File: config.mk
export PLATFORM = ihp-sg13g2
export DESIGN_NAME = serial_subtractor_flat
export DESIGN_NICKNAME = d
export VERILOG_FILES = /design/src/rtl/serial_subtractor_if.sv /design/src/rtl/serial_subtractor.sv /design/src/flat_wrapper.sv
export SDC_FILE = /design/constraint.sdc
export NUM_CORES = 1
export LEC_CHECK = 0
export BUFFER_PORTS_ARGS = -buffer_cell sg13g2_buf_2
export CORE_MARGIN = 25
export CORE_UTILIZATION = 49
export DETAILED_ROUTE_END_ITERATION = 12
export PLACE_DENSITY_LB_ADDON = 0.1
export SLEW_MARGIN = 10
export SYNTH_ARGS = -nofsm -noshare
export SYNTH_HDL_FRONTEND = slang
export SYNTH_SLANG_ARGS = --single-unit
File: constraint.sdc
create_clock -name CLK -period 0.9 [get_ports CLK]
set_clock_uncertainty 0.05 [all_clocks]
set_input_delay 0.09 -clock CLK [delete_from_list [all_inputs] [get_ports CLK]]
set_output_delay 0.09 -clock CLK [all_outputs]
set_load 0.005 [all_outputs]
File: src/rtl/serial_subtractor_if.sv
// Operand/result bundle for the bit-serial subtractor.
// master drives the request side; slave is the subtractor itself.
interface serial_subtractor_if #(
  parameter int unsigned SIZE = 8
);
  logic            START;
  logic [SIZE-1:0] A;
  logic [SIZE-1:0] B;
  logic [SIZE-1:0] DIFF;
  logic            BORROW;
  logic            OVF;
  logic            BUSY;
  logic            DONE;

  modport master (
    output START, A, B,
    input  DIFF, BORROW, OVF, BUSY, DONE
  );

  modport slave (
    input  START, A, B,
    output DIFF, BORROW, OVF, BUSY, DONE
  );
endinterface

File: src/rtl/serial_subtractor.sv
// Bit-serial two's-complement subtractor: DIFF = A + ~B + 1, LSB first,
// one bit per clock, with borrow and signed-overflow flags and a DONE pulse.
module serial_subtractor #(
  parameter int unsigned SIZE = 8
) (
  input  logic               CLK,
  input  logic               RST,
  serial_subtractor_if.slave bus
);

  localparam int unsigned CW = $clog2(SIZE) + 1;

  typedef enum logic [1:0] {
    ST_IDLE  = 2'd0,
    ST_SHIFT = 2'd1,
    ST_DONE  = 2'd2
  } state_t;

  state_t          state, state_n;
  logic [SIZE-1:0] a_sr, a_n;
  logic [SIZE-1:0] b_sr, b_n;
  logic [SIZE-1:0] d_sr, d_n;
  logic            c, c_n;
  logic [CW-1:0]   cnt, cnt_n;
  logic [SIZE-1:0] diff_q, diff_n;
  logic            borrow_q, borrow_n;
  logic            ovf_q, ovf_n;
  logic            busy_q, busy_n;
  logic            done_q, done_n;
  logic            a0, nb0, sum, cout;

  // State and datapath registers
  always_ff @(posedge CLK or negedge RST) begin
    if (!RST) begin
      state    <= ST_IDLE;
      a_sr     <= '0;
      b_sr     <= '0;
      d_sr     <= '0;
      c        <= 1'b0;
      cnt      <= '0;
      diff_q   <= '0;
      borrow_q <= 1'b0;
      ovf_q    <= 1'b0;
      busy_q   <= 1'b0;
      done_q   <= 1'b0;
    end else begin
      state    <= state_n;
      a_sr     <= a_n;
      b_sr     <= b_n;
      d_sr     <= d_n;
      c        <= c_n;
      cnt      <= cnt_n;
      diff_q   <= diff_n;
      borrow_q <= borrow_n;
      ovf_q    <= ovf_n;
      busy_q   <= busy_n;
      done_q   <= done_n;
    end
  end

  // Next-state and next-datapath logic; one full-adder slice per SHIFT edge
  always_comb begin
    state_n  = state;
    a_n      = a_sr;
    b_n      = b_sr;
    d_n      = d_sr;
    c_n      = c;
    cnt_n    = cnt;
    diff_n   = diff_q;
    borrow_n = borrow_q;
    ovf_n    = ovf_q;
    a0       = a_sr[0];
    nb0      = ~b_sr[0];
    sum      = a0 ^ nb0 ^ c;
    cout     = (a0 & nb0) | (a0 & c) | (nb0 & c);

    case (state)
      ST_IDLE: begin
        if (bus.START) begin
          a_n     = bus.A;
          b_n     = bus.B;
          c_n     = 1'b1;
          cnt_n   = '0;
          state_n = ST_SHIFT;
        end
      end
      ST_SHIFT: begin
        a_n   = a_sr >> 1;
        b_n   = b_sr >> 1;
        d_n   = {sum, d_sr[SIZE-1:1]};
        c_n   = cout;
        cnt_n = CW'(cnt + CW'(1));
        // c here is the carry into the MSB, cout the carry out of it
        if (cnt == CW'(SIZE - 1)) begin
          diff_n   = {sum, d_sr[SIZE-1:1]};
          borrow_n = ~cout;
          ovf_n    = c ^ cout;
          state_n  = ST_DONE;
        end
      end
      ST_DONE: begin
        state_n = ST_IDLE;
      end
      default: begin
        state_n = ST_IDLE;
      end
    endcase

    busy_n = (state_n == ST_SHIFT);
    done_n = (state_n == ST_DONE);
  end

  assign bus.DIFF   = diff_q;
  assign bus.BORROW = borrow_q;
  assign bus.OVF    = ovf_q;
  assign bus.BUSY   = busy_q;
  assign bus.DONE   = done_q;

endmodule

File: src/flat_wrapper.sv
// flat-port wrapper written by rule: the top's interface ports become plain ports
module serial_subtractor_flat 
#(
  parameter int unsigned SIZE = 8
)
  (CLK, RST, bus_START, bus_A, bus_B, bus_DIFF, bus_BORROW, bus_OVF, bus_BUSY, bus_DONE);
  serial_subtractor_if #(.SIZE(SIZE)) bus_i ();
  input  logic CLK;
  input  logic RST;
  input wire logic [$bits(bus_i.START)-1:0] bus_START;
  input wire logic [$bits(bus_i.A)-1:0] bus_A;
  input wire logic [$bits(bus_i.B)-1:0] bus_B;
  output wire logic [$bits(bus_i.DIFF)-1:0] bus_DIFF;
  output wire logic [$bits(bus_i.BORROW)-1:0] bus_BORROW;
  output wire logic [$bits(bus_i.OVF)-1:0] bus_OVF;
  output wire logic [$bits(bus_i.BUSY)-1:0] bus_BUSY;
  output wire logic [$bits(bus_i.DONE)-1:0] bus_DONE;
  assign bus_i.START = bus_START;
  assign bus_i.A = bus_A;
  assign bus_i.B = bus_B;
  assign bus_DIFF = bus_i.DIFF;
  assign bus_BORROW = bus_i.BORROW;
  assign bus_OVF = bus_i.OVF;
  assign bus_BUSY = bus_i.BUSY;
  assign bus_DONE = bus_i.DONE;
  serial_subtractor #(.SIZE(SIZE)) u_core (.CLK(CLK), .RST(RST), .bus(bus_i));
endmodule
### Word-level counts from Yosys, hierarchy flattened

Index checks and enable logic that the tools add are counted.

| operators by class | value |
|---|---|
| bitwise gates (word level) | 10 |
| add/subtract/negate cells | 1 |
| equal/unequal tests | 5 |
| muxes and demuxes | 11 |
| reductions and logical operators | 4 |

Operators by type and width:

| kind | count |
|---|---|
| one-hot mux 8 bit (2 select lines) | 2 |
| two-way mux 8 bit | 2 |
| one-hot mux 4 bit (2 select lines) | 1 |
| adder 4 x 1 -> 4 bit, second input constant | 1 |
| equality test 2 x 1 -> 1 bit, second input constant | 2 |
| equality test 4 x 3 -> 1 bit, second input constant | 1 |
| two-way mux 2 bit | 2 |
| two-way mux 4 bit | 1 |
| one-hot mux 2 bit (2 select lines) | 1 |
| AND reduction 2 bit | 2 |
| AND 1 bit | 3 |
| XOR 1 bit | 3 |
| equality test 2 bit, second input constant | 1 |
| logical NOT 2 bit | 1 |
| inequality test 2 bit, second input constant | 1 |
| NOT 1 bit | 2 |
| OR 1 bit | 2 |
| one-hot mux 1 bit (2 select lines) | 1 |
| nonzero test 2 bit | 1 |
| two-way mux 1 bit | 1 |

| word-level totals | value |
|---|---|
| register bits after elaboration | 43 |

### Logic depth before layout (Yosys ltp)

Gate-level depths: netlist (run 1).

| depth | value |
|---|---|
| word-level depth | 5 |
| gate-level depth with buffers | 6 |
| depth with buffers taken out | 4 |

### Least setup slack after synthesis (run 1)

No wires, ideal clock.

| timing path | value |
|---|---|
| kind | register to register |
| start | register, netlist name u_core.bus.DONE |
| end | register u_core.diff_q[1], in the netlist u_core.bus.DIFF[1] |
| buffers on the path | 2 |
| arrival time | 825 ps |
| slack | -97 ps |
| cell stages (with the launch flop) | 6 |
| clock period less this slack | 997 ps |
| cell sequence | dfrbpq_1 nand2b_1 buf_4 nor3_2 buf_8 mux2_1 |

RTL lines:

| element | RTL line | RTL |
|---|---|---|
| end signal, assigned | serial_subtractor.sv:53 | `diff_q <= diff_n;` |
| end, declared | serial_subtractor.sv:25 | `logic [SIZE-1:0] diff_q, diff_n;` |

==> flow_metrics.env, run 1 <==
export IMPL_outcome="finished, violations left"
export IMPL_violations="setup timing"
export IMPL_wire_per_inst_um=25.1
export IMPL_syn_area_mm2=0.00321
export IMPL_cp_start_kind="register"
export IMPL_p_clk_share_pct=13.2
export IMPL_ios=31
export IMPL_ir_worst_vdd_mv=10.7
export IMPL_grt_max_degree=9
export IMPL_netlist_instances=133
export IMPL_cts_tree="built"
export IMPL_relSlewSlack_pct=91.0
export IMPL_p_per_area_mw_per_mm2=1650
export IMPL_utilization_pct=60.9
export IMPL_p_comb_share_pct=27.9
export IMPL_hold_viol=0
export IMPL_ys_flop_type="dfrbpq_1"
export IMPL_worst_pin_slew_ps=225
export IMPL_synth_distinct_cells=20
export IMPL_synth_commonest_cells="mux2_1, dfrbpq_1, o21ai_1, nand2_1, nor2_1"
export IMPL_coreArea_mm2=0.00636
export IMPL_cp_arrival_ps=990
export IMPL_finalSetupViolCount=21
export IMPL_htree_levels=3
export IMPL_hold_class="in -> reg"
export IMPL_synth_top_area_share_pct=61.1
export IMPL_antenna_found_initial=0
export IMPL_synthTopCellsByArea="dfrbpq_1, mux2_1, o21ai_1"
export IMPL_fanout_violations=0
export IMPL_cts_num_sinks=40
export IMPL_grt_pass1_wl_mm=8.17
export IMPL_nWellTaps=0
export IMPL_clkLatencyLatePin_ps=220
export IMPL_cts_clk_slew_worst_paths_ps=40
export IMPL_drc=0
export IMPL_antenna_cells=0
export IMPL_worst_slack_ps=-37.0
export IMPL_period_share_pct=104
export IMPL_die_w_um=131
export IMPL_cts_buffer_depth=2
export IMPL_viasPerCell=5.65
export IMPL_die_h_um=131
export IMPL_final_area_mm2=0.00388
export IMPL_worstSetupPathType="reg -> reg"
export IMPL_nNetsFinal=217
export IMPL_dpl_hpwl_mm=3.88
export IMPL_rows=21
export IMPL_drt_pass1_iterations=4
export IMPL_period_needed_ps=937
export IMPL_syn_avg_cell_area_um2=24.1
export IMPL_wl_metal3_mm=2.12
export IMPL_ant_nets=0
export IMPL_nFillCells=326
export IMPL_grt_overflow=0
export IMPL_routed_wl_mm=5.07
export IMPL_numCtsBuffers=9
export IMPL_postPlaceCellArea_mm2=0.00362
export IMPL_drive_above_1_share_pct=29.2
export IMPL_power_switching_w=0.00135
export IMPL_ctsHoldBuffers=0
export IMPL_yosysMostFrequentCell="mux2_1"
export IMPL_track_usage_pct=4.26
export IMPL_fmaxAchievable_ghz=1.07
export IMPL_rsz0062_at_grt="true"
export IMPL_cp_max_fo=4
export IMPL_internal_power_w=0.00503
export IMPL_synth_nets=152
export IMPL_dieArea_mm2=0.0171
export IMPL_dp_cells=183
export IMPL_slew_violations=0
export IMPL_num_vias=1142
export IMPL_ctsRootBufferMaster="buf_4"
export IMPL_yosys_warnings=1
export IMPL_swShare_pct=21.2
export IMPL_route_metal4_wl_um=20
export IMPL_wl_metal2_mm=2.92
export IMPL_yosysTopAreaCell="dfrbpq_1"
export IMPL_max_cap_viol_count=0
export IMPL_seq_area_frac_synth_pct=61.1
export IMPL_final_cell_count_no_fill=202
export IMPL_initial_core_util_pct=50.4
export IMPL_seq_power_share_pct=58.9
export IMPL_port_buffers=30
export IMPL_grt_pass1_vias=1282
export IMPL_required_ps=950
export IMPL_drt_iter0_drc=24
export IMPL_ys_ff_latch=40
export IMPL_crit_path_end_kind="register"
export IMPL_leakage_nw=179
export IMPL_finalWeightedCongestion=0.457
export IMPL_syn_to_final_growth_pct=20.9
## kinds of logic after synthesis
kind of cell / after synthesis / share of synthesized area (%)
multiplexers: 42 / 23.8
AND/OR/NAND/NOR: 21 / 5.49
AO/OA/AOI/OAI: 18 / 5.37
XOR/XNOR: 3 / 1.36
buffers and inverters: 9 / 2.89
flip-flops: 40 / 61.1
## worst max-delay path: stages, from the launching register on
cell,delay (ps)
dfrbpq_2,190
nand2b_2,130
nor3_2,150
buf_2,140
mux2_1,170
## final cells by class
cell class | instances | area [um2] | share of cell area (%)
sequential | 40 | 1960 | 50.7
clock buffer | 15 | 174 | 4.49
timing repair buffer | 60 | 539 | 13.9
multi-input combinational | 84 | 1180 | 30.5
inverter | 3 | 16.3 | 0.421
## per-stage QoR
step                      total power (W)  TNS, ps  hold slack, ps  setup slack [ps]
after floorplan                   0.00494     -965             137             -92.3
after global placement            0.00545     -369             239             -29.4
after detailed placement          0.00551     -947             246             -69.3
after CTS                         0.00639     -510            29.0             -49.5
after global routing              0.00674    -1570            24.8              -107
final                             0.00638     -302            38.0             -37.0
## registers in the layout, indices dropped and copies added, names as in the netlist
register and flops:
u_core.bus.BUSY 1, u_core.c 1, u_core.cnt 4, u_core.bus.OVF 1
u_core.bus.DIFF 8, u_core.bus.DONE 1, u_core.bus.BORROW 1, u_core.a_sr 8
u_core.b_sr 8, u_core.d_sr 7
## final timing paths
path	from	endpoint	slack, ps	cells after the start
min reg2reg	u_core.d_sr[7]	u_core.d_sr[7]	260	2
max in group asynchronous	RST	u_core.b_sr[2]	430	2
max reg2reg	u_core.bus.DONE	u_core.bus.DIFF[5]	-40	4
min	bus_A[7]	u_core.a_sr[7]	40	3
max	u_core.bus.DONE	u_core.bus.DIFF[5]	-40	4
min in group asynchronous	RST	u_core.bus.BUSY	70	1
## power by group through the flow
stage | Sequential, W | Combinational [W] | Clock (W)
floorplan | 0.00375 | 0.00119 | 0
global placement | 0.00377 | 0.00168 | 0
detailed placement | 0.00380 | 0.00171 | 0
CTS | 0.00377 | 0.00176 | 0.000858
global route | 0.00384 | 0.00197 | 0.000933
finish | 0.00376 | 0.00178 | 0.000844
## cell usage in the layout (no fill, tap or decap), drive strengths merged
master	n
xnor2	2
nand2b	4
nor2b	2
o21ai	9
mux2	42
a22oi	3
inv	3
a21o	1
a21oi	5
and2	1
nand2	6
nand3	1
buf	75
nor2	6
dfrbpq	40
xor2	1
nor3	1
## what timing repair did
item	CTS	global route
pin swaps	2	3
endpoints found under the setup margin	25	33
gates resized for setup	3	9
hold endpoints to repair	0	0
setup buffers	3	1
## routing by layer
| metal | share of wire [%] | track usage (%) |
|---|---|---|
| Metal5 | 0 | 0 |
| Metal4 | 0.39 | 0 |
| Metal3 | 42 | 6.75 |
| Metal2 | 58 | 10.7 |
Power figures use the tool's default switching activity.
==> run 2, diff against run 1 <==
--- a/config.mk
+++ b/config.mk
@@ -9,6 +9,7 @@
 export CORE_MARGIN = 25
 export CORE_UTILIZATION = 49
 export DETAILED_ROUTE_END_ITERATION = 12
+export GPL_TIMING_DRIVEN = 0
 export PLACE_DENSITY_LB_ADDON = 0.1
 export SLEW_MARGIN = 10
 export SYNTH_ARGS = -nofsm -noshare
==> run 2 against run 1 <==
The run still ends with setup timing unresolved; largest power group unchanged; critical path depth grew 2; worst setup slack got worse by 64 ps; global-route usage grew 0.45 points; largest cell class unchanged; non-clock buffer count is 3 higher; critical path type unchanged; sequential power up 1%.
==> flow_metrics.env, run 2 (synthesis gave the netlist of run 1 again) <==
export IMPL_clkLatencyLatePin_ps=230
export IMPL_ctsHoldBuffers=0
export IMPL_cp_top_family="buffers and inverters"
export IMPL_period_needed_ps=1000
export IMPL_worst_pin_slew_ps=238
export IMPL_grt_pass1_wl_mm=8.88
export IMPL_grt_pass1_vias=1314
export IMPL_coreArea_mm2=0.00636
export IMPL_nNetsFinal=220
export IMPL_die_h_um=131
export IMPL_cp_max_fo=7
export IMPL_num_vias=1174
export IMPL_wire_per_inst_um=27.9
export IMPL_finalWeightedCongestion=0.459
export IMPL_wl_metal2_mm=3.30
export IMPL_max_cap_viol_count=0
export IMPL_period_share_pct=111
export IMPL_track_usage_pct=4.71
export IMPL_violations="setup timing"
export IMPL_relSlewSlack_pct=90.5
export IMPL_grt_max_degree=9
export IMPL_finalSetupViolCount=25
export IMPL_slew_violations=0
export IMPL_cp_arrival_ps=1060
export IMPL_hold_viol=0
export IMPL_drive_above_1_share_pct=30.6
export IMPL_htree_levels=3
export IMPL_p_total_w=0.00669
export IMPL_ant_nets=0
export IMPL_wl_metal3_mm=2.36
export IMPL_ios=31
export IMPL_drt_pass1_iterations=4
export IMPL_crit_path_end_kind="register"
export IMPL_ctsRootBufferMaster="buf_4"
export IMPL_ir_worst_vdd_mv=9.91
export IMPL_port_buffers=30
export IMPL_final_common_cell="mux2_1"
export IMPL_drt_iter0_drc=57
export IMPL_worstSetupPathType="reg -> reg"
export IMPL_required_ps=960
export IMPL_grt_overflow=0
export IMPL_rsz0062_at_grt="true"
export IMPL_die_w_um=131
export IMPL_final_cell_mix="mux2_1, buf_2, dfrbpq_1, buf_1, buf_4"
export IMPL_routed_wl_mm=5.74
export IMPL_antenna_cells=0
export IMPL_path_cells="nand2b_1, buf_8, nor3_2, buf_8, buf_16, mux2_1"
export IMPL_hold_class="in -> reg"
export IMPL_cp_num_buf_inv=3
export IMPL_cts_buffer_depth=2
export IMPL_initial_core_util_pct=50.4
export IMPL_syn_to_final_growth_pct=26.5
export IMPL_nWellTaps=0
export IMPL_viasPerCell=5.70
export IMPL_leakage_nw=174
export IMPL_cts_clk_slew_worst_paths_ps=50
export IMPL_hold_ws_ps=35.5
export IMPL_rows=21
export IMPL_p_per_area_mw_per_mm2=1650
export IMPL_dpl_hpwl_mm=4.16
export IMPL_cts_num_sinks=40
export IMPL_outcome="finished, violations left"
export IMPL_cts_tree="built"
export IMPL_cpMaxStageDelayCell="dfrbpq_2"
export IMPL_max_stage_delay_ps=190
export IMPL_crit_top_cell="buf_8"
export IMPL_antenna_found_initial=0
export IMPL_cp_start_kind="register"
export IMPL_numCtsBuffers=9
export IMPL_route_metal4_wl_um=83
export IMPL_worst_slack_ps=-101
export IMPL_fmaxAchievable_ghz=0.999
export IMPL_dieArea_mm2=0.0171
export IMPL_fanout_violations=0
export IMPL_drc=0
==> run 2: repair_timing <==
action	4_1_cts	5_1_grt
setup buffers	15	0
endpoints found under the setup margin	32	29
gates resized for setup	27	3
hold endpoints to repair	0	0
pin swaps	3	0
==> run 2: cell type report <==
type	count	area, um2
Fill cell	319	2310
Sequential cell	40	1970
Multi-Input combinational cell	84	1160
Timing Repair Buffer	57	624
Clock buffer	16	181
Buffer	6	103
Inverter	3	18.1
==> run 2: power by group <==
group	total, W	switching [W]	internal (W)
clock	0.000890	0.000436	0.000454
sequential	0.00380	0.000309	0.00349
combinational	0.00200	0.000705	0.00130
==> run 2: worst reg2reg max path, stage by stage, from the launching register on <==
cell and delay [ps]:
dfrbpq_2 190, nand2b_1 110, buf_8 100, nor3_2 110, buf_8 110, buf_16 70
mux2_1 150
==> run 2: path summary, 6_finish.rpt <==
kind                                 start                 end  slack, ps  depth (start not counted)
min in group asynchronous              RST      u_core.d_sr[4]        270                          3
hold / removal                    bus_A[7]      u_core.a_sr[7]         40                          3
max in group asynchronous              RST  u_core.bus.DIFF[6]        170                          4
setup reg to reg           u_core.bus.DONE  u_core.bus.DIFF[0]       -100                          6
hold reg to reg             u_core.bus.OVF      u_core.bus.OVF        260                          2
setup / recovery           u_core.bus.DONE  u_core.bus.DIFF[0]       -100                          6
==> run 2: layer usage <==
| layer | vias to the layer above | track usage, % | share of wire, % |
|---|---|---|---|
| Metal4 | 0 | 0 | 1.4 |
| Metal3 | 15 | 7.08 | 41 |
| Metal2 | 514 | 12.3 | 58 |
| Metal1 | 645 | - | - |
| Metal5 | - | 0 | 0 |
==> run 2: through the flow <==
step / cell area (um2) / worst slack (ps) / utilization (%) / setup TNS, ps / cells
finish: 4060 / -101 / 63.8 / -1680 / 206
global route: 4060 / -154 / 63.8 / -2920 / 206
CTS: 4040 / -91.9 / 63.6 / -1580 / 206
detailed placement: 3570 / -421 / 56.1 / -9250 / 175
global placement: 3480 / -173 / 54.7 / -2950 / 163
floorplan: 3210 / -92.3 / - / -965 / 133
==> run 3, diff against run 2 <==
--- a/config.mk
+++ b/config.mk
@@ -5,10 +5,10 @@
 export SDC_FILE = /design/constraint.sdc
 export NUM_CORES = 1
 export LEC_CHECK = 0
-export BUFFER_PORTS_ARGS = -buffer_cell sg13g2_buf_2
 export CORE_MARGIN = 25
-export CORE_UTILIZATION = 49
+export CORE_UTILIZATION = 54
 export DETAILED_ROUTE_END_ITERATION = 12
+export DONT_BUFFER_PORTS = 1
 export GPL_TIMING_DRIVEN = 0
 export PLACE_DENSITY_LB_ADDON = 0.1
 export SLEW_MARGIN = 10
==> run 3 against run 2 <==
Critical path depth up 1; the run ends with hold timing, setup timing unresolved; combinational power down 9%; largest power group unchanged; sequential power up 2%.
==> flow_metrics.env, run 3 (synthesis gave the netlist of run 1 again) <==
export IMPL_outcome="finished, violations left"
export IMPL_violations="hold timing, setup timing"
export IMPL_syn_to_final_growth_pct=18.4
export IMPL_cp_max_fo=8
export IMPL_hold_viol=40
export IMPL_ant_nets=0
export IMPL_ios=31
export IMPL_dp_cells=138
export IMPL_route_metal4_wl_um=77
export IMPL_ir_worst_vdd_mv=13.0
export IMPL_dpl_hpwl_mm=3.78
export IMPL_die_h_um=127
export IMPL_wire_per_inst_um=32.5
export IMPL_routed_wl_mm=5.39
export IMPL_coreArea_mm2=0.00548
export IMPL_cts_buffer_depth=2
export IMPL_numCtsBuffers=9
export IMPL_fmaxAchievable_ghz=0.919
export IMPL_antenna_cells=0
export IMPL_worst_pin_slew_ps=220
export IMPL_grt_max_degree=41
export IMPL_cp_arrival_ps=1150
export IMPL_worstSetupPathType="reg -> reg"
export IMPL_grt_overflow=0
export IMPL_period_needed_ps=1090
export IMPL_hold_class="in -> async"
export IMPL_p_comb_share_pct=27.9
export IMPL_crit_path_end_kind="register"
export IMPL_p_per_area_mw_per_mm2=1730
export IMPL_grt_pass1_wl_mm=8.27
export IMPL_nNetsFinal=180
export IMPL_finalWeightedCongestion=0.487
export IMPL_num_vias=1083
export IMPL_required_ps=960
export IMPL_ctsRootBufferMaster="buf_4"
export IMPL_htree_levels=3
export IMPL_relSlewSlack_pct=91.2
export IMPL_hold_ws_ps=-85.5
export IMPL_worst_slack_ps=-188
export IMPL_fanout_violations=0
export IMPL_cp_start_kind="register"
export IMPL_nWellTaps=0
export IMPL_final_common_cell="mux2_1"
export IMPL_utilization_pct=69.3
export IMPL_initial_core_util_pct=58.5
export IMPL_grt_pass1_vias=1157
export IMPL_seq_power_share_pct=58.8
export IMPL_p_clk_share_pct=13.3
export IMPL_antenna_found_initial=0
export IMPL_cts_clk_slew_worst_paths_ps=40
export IMPL_track_usage_pct=4.87
export IMPL_cts_num_sinks=40
export IMPL_period_share_pct=121
export IMPL_drc=0
export IMPL_drive_above_1_share_pct=18.7
export IMPL_drt_iter0_drc=59
export IMPL_final_cell_count_no_fill=166
export IMPL_swShare_pct=21.1
export IMPL_final_cell_mix="mux2_1, dfrbpq_1, buf_4, buf_1, o21ai_1"
export IMPL_place_ws_ps=-443
export IMPL_port_buffers=0
export IMPL_die_w_um=127
export IMPL_drt_pass1_iterations=4
export IMPL_power_switching_w=0.00139
export IMPL_finalSetupViolCount=33
export IMPL_internal_power_w=0.00518
export IMPL_leakage_nw=140
export IMPL_viasPerCell=6.52
export IMPL_rows=19
export IMPL_rsz0062_at_grt="true"
export IMPL_dieArea_mm2=0.0161
export IMPL_wl_metal2_mm=3.05
export IMPL_ctsHoldBuffers=2
export IMPL_cts_tree="built"
export IMPL_clkLatencyLatePin_ps=220
export IMPL_max_cap_viol_count=0
export IMPL_slew_violations=0
export IMPL_wl_metal3_mm=2.26
-- run 3: cell count changes in the layout (fill, tap and decap cells not counted), moves of 2 or more --
cell	change
buf_8	+2
buf_2	-33
buf_1	-13
dlygate4sd3_1	+2
-- run 3: layout make-up --
class | count | area, um2
Inverter | 3 | 16.3
Fill cell | 225 | 1680
Timing Repair Buffer | 18 | 379
Clock buffer | 16 | 181
Buffer | 5 | 94.3
Sequential cell | 40 | 1960
Multi-Input combinational cell | 84 | 1160
-- run 3: path summary, 6_finish.rpt --
kind,startpoint,slack (ps),depth (start not counted),to
max in group asynchronous,RST,860,0,u_core.a_sr[1]
min in group CLK,bus_START,30,3,u_core.b_sr[7]
max reg2reg,u_core.bus.DONE,-190,7,u_core.b_sr[6]
min,RST,-90,0,u_core.b_sr[4]
min reg2reg,u_core.d_sr[7],250,2,u_core.d_sr[7]
max,u_core.bus.DONE,-190,7,u_core.b_sr[6]
-- run 3: through the flow --
step	power, W	area [um2]	TNS [ps]
floorplan	0.00494	3210	-965
global placement	0.00519	3210	-3530
detailed placement	0.00530	3250	-8950
CTS	0.00653	3730	-3610
global route	0.00687	3800	-5840
finish	0.00656	3800	-4040
-- run 3: timing repair --
item                                    4_1_cts  5_1_grt
endpoints found under the setup margin       33       32
cloned                                        0        0
setup buffers                                 7        4
hold endpoints to repair                     42       40
resized for setup                            27       10
pin swaps                                     1        1
-- run 3: routing by layer --
layer   GRT usage, %  share of wire (%)  vias up
Metal1             -                  -      558
Metal2          13.1                 57      516
Metal3          7.14                 42        9
Metal4             0                1.4        0
Metal5             0                  0        -
-- run 3: power by group through the flow --
stage | clock network [W] | logic, W | registers, W
floorplan | 0 | 0.00119 | 0.00375
global placement | 0 | 0.00132 | 0.00387
detailed placement | 0 | 0.00140 | 0.00390
CTS | 0.000884 | 0.00177 | 0.00388
global route | 0.000956 | 0.00197 | 0.00395
finish | 0.000870 | 0.00183 | 0.00386
-- run 3: worst max-delay path, cell delays in order (launching register included) --
cell and delay [ps]:
dfrbpq_2 240, nand2b_1 110, buf_8 80, buf_1 80, buf_8 80, buf_16 70, mux2_1 150, mux2_1 110
